## config.mk

```make
export PLATFORM = ihp-sg13g2
export DESIGN_NAME = transpose_accumulator
export DESIGN_NICKNAME = d
export VERILOG_FILES = /design/src/rtl/transpose_accumulator.sv
export SDC_FILE = /design/constraint.sdc
export NUM_CORES = 2
export LEC_CHECK = 0
export BUFFER_PORTS_ARGS = -buffer_cell sg13g2_buf_2
export CAP_MARGIN = 5
export CORE_ASPECT_RATIO = 1.4
export CORE_UTILIZATION = 65
export DETAILED_ROUTE_END_ITERATION = 7
export PLACE_DENSITY_LB_ADDON = 0.15
export SLEW_MARGIN = 40
export SYNTH_ARGS = -nofsm -noshare
export SYNTH_HDL_FRONTEND = slang
export SYNTH_SLANG_ARGS = --single-unit
```

## constraint.sdc

```tcl
create_clock -name clk -period 3.55 [get_ports clk]
set_input_delay 0.71 -clock clk [delete_from_list [all_inputs] [get_ports clk]]
set_output_delay 0.71 -clock clk [all_outputs]
set_load 0.005 [all_outputs]
```

## src/rtl/transpose_accumulator.sv

```systemverilog
// Transpose accumulator: per-column saturating accumulators drained in order.
// Ports: partial_in/col_id/partial_valid in, flush, out_* stream, busy, drain_done, drop_err.
module transpose_accumulator #(
  parameter int DW        = 16,
  parameter int Dimension = 16,
  parameter int ACC_W     = 24,
  parameter int OUT_SHIFT = 0
) (
  input  logic                 clk,
  input  logic                 rst_n,
  input  logic signed [DW-1:0] partial_in,
  input  logic [3:0]           col_id,
  input  logic                 partial_valid,
  input  logic                 flush,
  output logic signed [DW-1:0] out_data,
  output logic [3:0]           out_col,
  output logic                 out_valid,
  input  logic                 out_ready,
  output logic                 out_last,
  output logic                 busy,
  output logic                 drain_done,
  output logic                 drop_err
);

  typedef enum logic {
    ACCUM = 1'b0,
    DRAIN = 1'b1
  } state_t;

  localparam logic signed [ACC_W-1:0] AMAX =
    {1'b0, {(ACC_W-1){1'b1}}};
  localparam logic signed [ACC_W-1:0] AMIN =
    {1'b1, {(ACC_W-1){1'b0}}};
  localparam logic signed [DW-1:0] OMAX =
    {1'b0, {(DW-1){1'b1}}};
  localparam logic signed [DW-1:0] OMIN =
    {1'b1, {(DW-1){1'b0}}};
  localparam logic [3:0] LAST = 4'(Dimension-1);

  state_t state_q, state_d;
  logic [3:0] ptr_q, ptr_d;
  logic signed [ACC_W-1:0] acc_q [Dimension];
  logic signed [ACC_W-1:0] acc_d [Dimension];
  logic done_q, done_d;
  logic drop_q, drop_d;

  logic in_range;
  logic accept;
  logic beat;
  logic last;
  logic signed [ACC_W-1:0] sel;
  logic signed [ACC_W-1:0] shifted;
  logic signed [DW-1:0] sat_out;
  logic [ACC_W-DW:0] top;

  // One extra bit of headroom; overflow shows as
  // disagreement between the two top bits.
  function automatic logic signed [ACC_W-1:0] sat_add(
    input logic signed [ACC_W-1:0] a,
    input logic signed [DW-1:0]    p
  );
    logic [ACC_W:0] s;
    s = {a[ACC_W-1], a} + {{(ACC_W+1-DW){p[DW-1]}}, p};
    if (s[ACC_W] != s[ACC_W-1])
      return s[ACC_W] ? AMIN : AMAX;
    return s[ACC_W-1:0];
  endfunction

  assign in_range = (32'(col_id) < 32'(Dimension));
  assign accept   = (state_q == ACCUM) && partial_valid
                    && in_range;
  assign beat     = (state_q == DRAIN) && out_ready;
  assign last     = (ptr_q == LAST);

  always_comb begin
    sel = '0;
    for (int i = 0; i < Dimension; i++) begin
      if (ptr_q == 4'(i)) sel = acc_q[i];
    end
  end

  assign shifted = sel >>> OUT_SHIFT;
  assign top     = shifted[ACC_W-1:DW-1];

  // Value fits in DW when all bits from the DW sign
  // bit upward agree.
  always_comb begin
    sat_out = shifted[DW-1:0];
    if (!((&top) || (~|top)))
      sat_out = shifted[ACC_W-1] ? OMIN : OMAX;
  end

  assign out_valid  = (state_q == DRAIN);
  assign busy       = (state_q == DRAIN);
  assign out_col    = (state_q == DRAIN) ? ptr_q : 4'd0;
  assign out_last   = (state_q == DRAIN) && last;
  assign out_data   = (state_q == DRAIN) ? sat_out : '0;
  assign drain_done = done_q;
  assign drop_err   = drop_q;

  always_comb begin
    acc_d = acc_q;
    for (int i = 0; i < Dimension; i++) begin
      if (accept && (col_id == 4'(i)))
        acc_d[i] = sat_add(acc_q[i], partial_in);
      if (beat && (ptr_q == 4'(i)))
        acc_d[i] = '0;
    end
  end

  always_comb begin
    state_d = state_q;
    ptr_d   = ptr_q;
    done_d  = 1'b0;
    drop_d  = drop_q
              | (partial_valid
                 & ((state_q == DRAIN) | ~in_range));
    unique case (state_q)
      ACCUM: begin
        if (flush) begin
          state_d = DRAIN;
          ptr_d   = 4'd0;
        end
      end
      DRAIN: begin
        if (beat) begin
          ptr_d = ptr_q + 4'd1;
          if (last) begin
            state_d = ACCUM;
            ptr_d   = 4'd0;
            done_d  = 1'b1;
          end
        end
      end
      default: begin
        state_d = ACCUM;
        ptr_d   = 4'd0;
      end
    endcase
  end

  always_ff @(posedge clk or negedge rst_n) begin
    if (!rst_n) begin
      state_q <= ACCUM;
      ptr_q   <= 4'd0;
      done_q  <= 1'b0;
      drop_q  <= 1'b0;
      for (int i = 0; i < Dimension; i++)
        acc_q[i] <= '0;
    end else begin
      state_q <= state_d;
      ptr_q   <= ptr_d;
      done_q  <= done_d;
      drop_q  <= drop_d;
      for (int i = 0; i < Dimension; i++)
        acc_q[i] <= acc_d[i];
    end
  end

endmodule

```

==> results by group <==
Power and ir drop
  • P_leak: 2610 nW
  • Pwr dens: 243 nW/µm²
  • VDD IR max: 10.5 mV

Synthesis
  • Distinct cells, synth: 36
  • Syn avg cell area: 12.3 µm²
  • Mapped Cells: 5654
  • Top cells by area, synth: dfrbpq_1 (27%), o21ai_1 (7.6%), buf_1 (6.8%)
  • Syn nets: 5679
  • Yosys warning total: 1
  • Most common cell in the netlist: buf_1
  • Ys flop type: dfrbpq_1
  • Largest area contributor in the netlist: dfrbpq_1
  • Post-Syn Area: 69800 µm²
  • Commonest cells post-synth: buf_1 (658), o21ai_1 (586), nand2_1 (533)
  • Yosys reg bits: 391
  • Synth top area share: 0.274
  • Post-synthesis sequential area ratio: 0.274

Die
  • Die width: 312 µm
  • Tap Cells: 0
  • Die Ht: 423 µm
  • I/O Pins: 50
  • Core region area: 107000 µm²
  • Cell Rows: 102
  • Initial Util: 0.655
  • Die area: 132000 µm²

Detailed routing
  • Routed vias/inst: 7.62
  • Drt pass-1 iters: 6
  • Drt drc: 0
  • Routed Wire Length: 202000 µm
  • Initial DRC count: 4703
  • Routed Antenna Nets: 0
  • WL/cell: 36.8 µm
  • Vias: 41900

Clock network
  • Hold_buf cts: 0
  • TritonCTS Sinks: 391
  • Post-CTS Setup Bufs: 0
  • Worst-skew pair later-pin latency: 0.30 ns
  • CTS root buf: buf_16
  • Clock Pin Slew Worst Setup and Hold Paths: 0.02 ns
  • CTS tree: built
  • CTS Buf Count: 58
  • H-Tree Depth: 3
  • Max clock buf depth: 3

Setup path
  • CP top delay family: simple AND/OR/NAND/NOR gates
  • CP peak stage delay: 0.25 ns
  • WP buf/inv: 5
  • CP most frequent cell: buf_1
  • CP Capture Type: output pin
  • Worst r2r path cells: 14
  • CP max-delay cell: nand4_1
  • Worst Path Required: 2.84 ns
  • CP cell instances: buf_1 > buf_1 > nor4_1 > buf_1 > a22oi_1 > nand4_1 > nor2_1 > nand4_1 > nor3_1 > nand2b_1 > o21ai_1 > buf_1 > a21oi_1 > buf_2
  • CP Depth: 14
  • Critical path fanouts, max: 8
  • Worst EP arrival: 2.83 ns
  • Element type at the critical path start: flop
  • CP Class: flop to output pin

Worst hold path
  • Hold depth: 1
  • Class of the worst hold path: flop to flop

Placed design
  • GPL Wtd Cong: 0.713
  • Area post-placement: 67200 µm²
  • Port bufs: 49
  • Setup WS pre-CTS: 0.238 ns
  • Dpl hpwl: 164000 µm

GRT
  • Largest net degree at the start of global routing: 9
  • Overflow after GRT: 0
  • Initial antenna violation count: 1
  • Overall routing resource usage: 0.194
  • Number of global-route vias before repair: 37000
  • First-pass GRT wire length: 290000 µm

Timing
  • Final hold viol count: 0
  • FMAX: 283 MHz
  • Max_slew headroom: 0.714
  • Tcrit/Tclk final: 0.996
  • Final setup TNS: 0 ns
  • Unrepaired setup endpoints after global routing: yes
  • Max-fanout violation count: 0
  • Setup-failing EPs final: 0
  • Slew Viols, Final: 0
  • Final Skew: 0.00667 ns
  • Slew @ Worst Pin: 0.718 ns
  • Final worst setup slack: 0.0139 ns
  • Minimum clock period: 3.54 ns

Finish
  • Area growth syn-to-layout: 0.517%
  • Final Cell Area: 70200 µm²
  • Fraction of layout cells with a size suffix above 1: 0.0447
  • Finished Core Util: 0.658
  • Antenna Cells: 0
  • Final net count: 5517

Outcome
  • Status: finished, final reports clean

Flow run
  • Max_cap viols: 0
==> placed cells by master, fill, tap and decap left out <==
| cell | n |
|---|---|
| a21o_1 | 173 |
| dfrbpq_1 | 391 |
| mux2_1 | 46 |
| o21ai_1 | 586 |
| and2_2 | 1 |
| or4_1 | 17 |
| nor2b_2 | 1 |
| nand2_2 | 5 |
| nor2_2 | 4 |
| a22oi_1 | 308 |
| buf_8 | 5 |
| nand3_1 | 215 |
| or2_1 | 74 |
| a221oi_1 | 65 |
| nand4_1 | 115 |
| inv_2 | 6 |
| nor4_2 | 5 |
| nand2_1 | 533 |
| nor2b_1 | 74 |
| nor2_1 | 407 |
| nand2b_1 | 94 |
| a21oi_2 | 11 |
| nor3_2 | 8 |
| and3_1 | 49 |
| nor4_1 | 51 |
| xor2_1 | 92 |
| buf_1 | 559 |
| a21oi_1 | 482 |
| inv_1 | 171 |
| buf_16 | 65 |
| and2_1 | 125 |
| and4_1 | 21 |
| buf_4 | 14 |
| or3_1 | 41 |
| buf_2 | 121 |
| xnor2_1 | 329 |
| nor3_1 | 169 |
| nand3b_1 | 65 |
==> area by class of cell <==
| type | count | area (µm²) |
|---|---|---|
| Sequential cell | 391 | 19200 |
| Timing Repair Buffer | 699 | 5480 |
| Clock inverter | 1 | 5.44 |
| Clock buffer | 65 | 2950 |
| Multi-Input combinational cell | 4166 | 41600 |
| Fill cell | 5747 | 36400 |
| Inverter | 176 | 969 |
==> state kept, by name, summed over array words and instances (netlist names) <==
register,cells
acc_q,384
ptr_q,4
busy,1
drain_done,1
drop_err,1
==> power by group <==
part	switching (mW)	internal (mW)	total (mW)
clock	1.48	2.66	4.14
combinational	3.12	2.01	5.13
sequential	0.936	6.87	7.81
==> cell families (layout without fill, tap and decap cells) <==
logic type      Yosys count  after routing  share of synthesized area
flops                   391            391                      0.274
buf+inv                1097            941                      0.130
compound gates         1625           1625                      0.234
xor+xnor                421            421                     0.0876
simple gates           2074           2074                      0.262
mux                      46             46                     0.0120
==> path summary, 6_finish.rpt <==
check	slack, ns	startpoint	endpoint
max	0.01	ptr_q[1]$_DFFE_PN0P_	out_data[6]
min	0.28	drop_err$_DFF_PN0_	drop_err$_DFF_PN0_
max reg2reg	0.83	acc_q[293]$_DFFE_PN0P_	acc_q[289]$_DFFE_PN0P_
min reg2reg	0.28	drop_err$_DFF_PN0_	drop_err$_DFF_PN0_
max in group asynchronous	1.82	rst_n	acc_q[241]$_DFFE_PN0P_
min in group asynchronous	0.88	rst_n	acc_q[26]$_DFFE_PN0P_
==> per-layer routing <==
layer | part of all wire | vias to the layer above | global-route usage | routed length (µm)
Metal1 | - | 19200 | - | -
Metal2 | 0.40 | 19100 | 0.460 | 81800
Metal3 | 0.40 | 3413 | 0.278 | 81300
Metal4 | 0.18 | 246 | 0.0551 | 36300
Metal5 | 0.015 | - | 0.00539 | 2980
==> timing repair <==
action / CTS / global route
endpoints found under the setup margin: 2 / 15
hold endpoints to repair: 0 / 0
gates resized for setup: 1 / 12
pin swaps: 0 / 3
==> per-stage QoR <==
step | cells | power, mW | hold slack, ns
final | 5498 | 17.1 | 0.283
after global routing | 5498 | 17.6 | 0.295
after CTS | 5498 | 16.8 | 0.286
after detailed placement | 5432 | 12.7 | 0.277
after global placement | 5432 | 12.6 | 0.274
after floorplan | 5654 | 11.1 | 0.273
(Power assumes the default switching activity.)
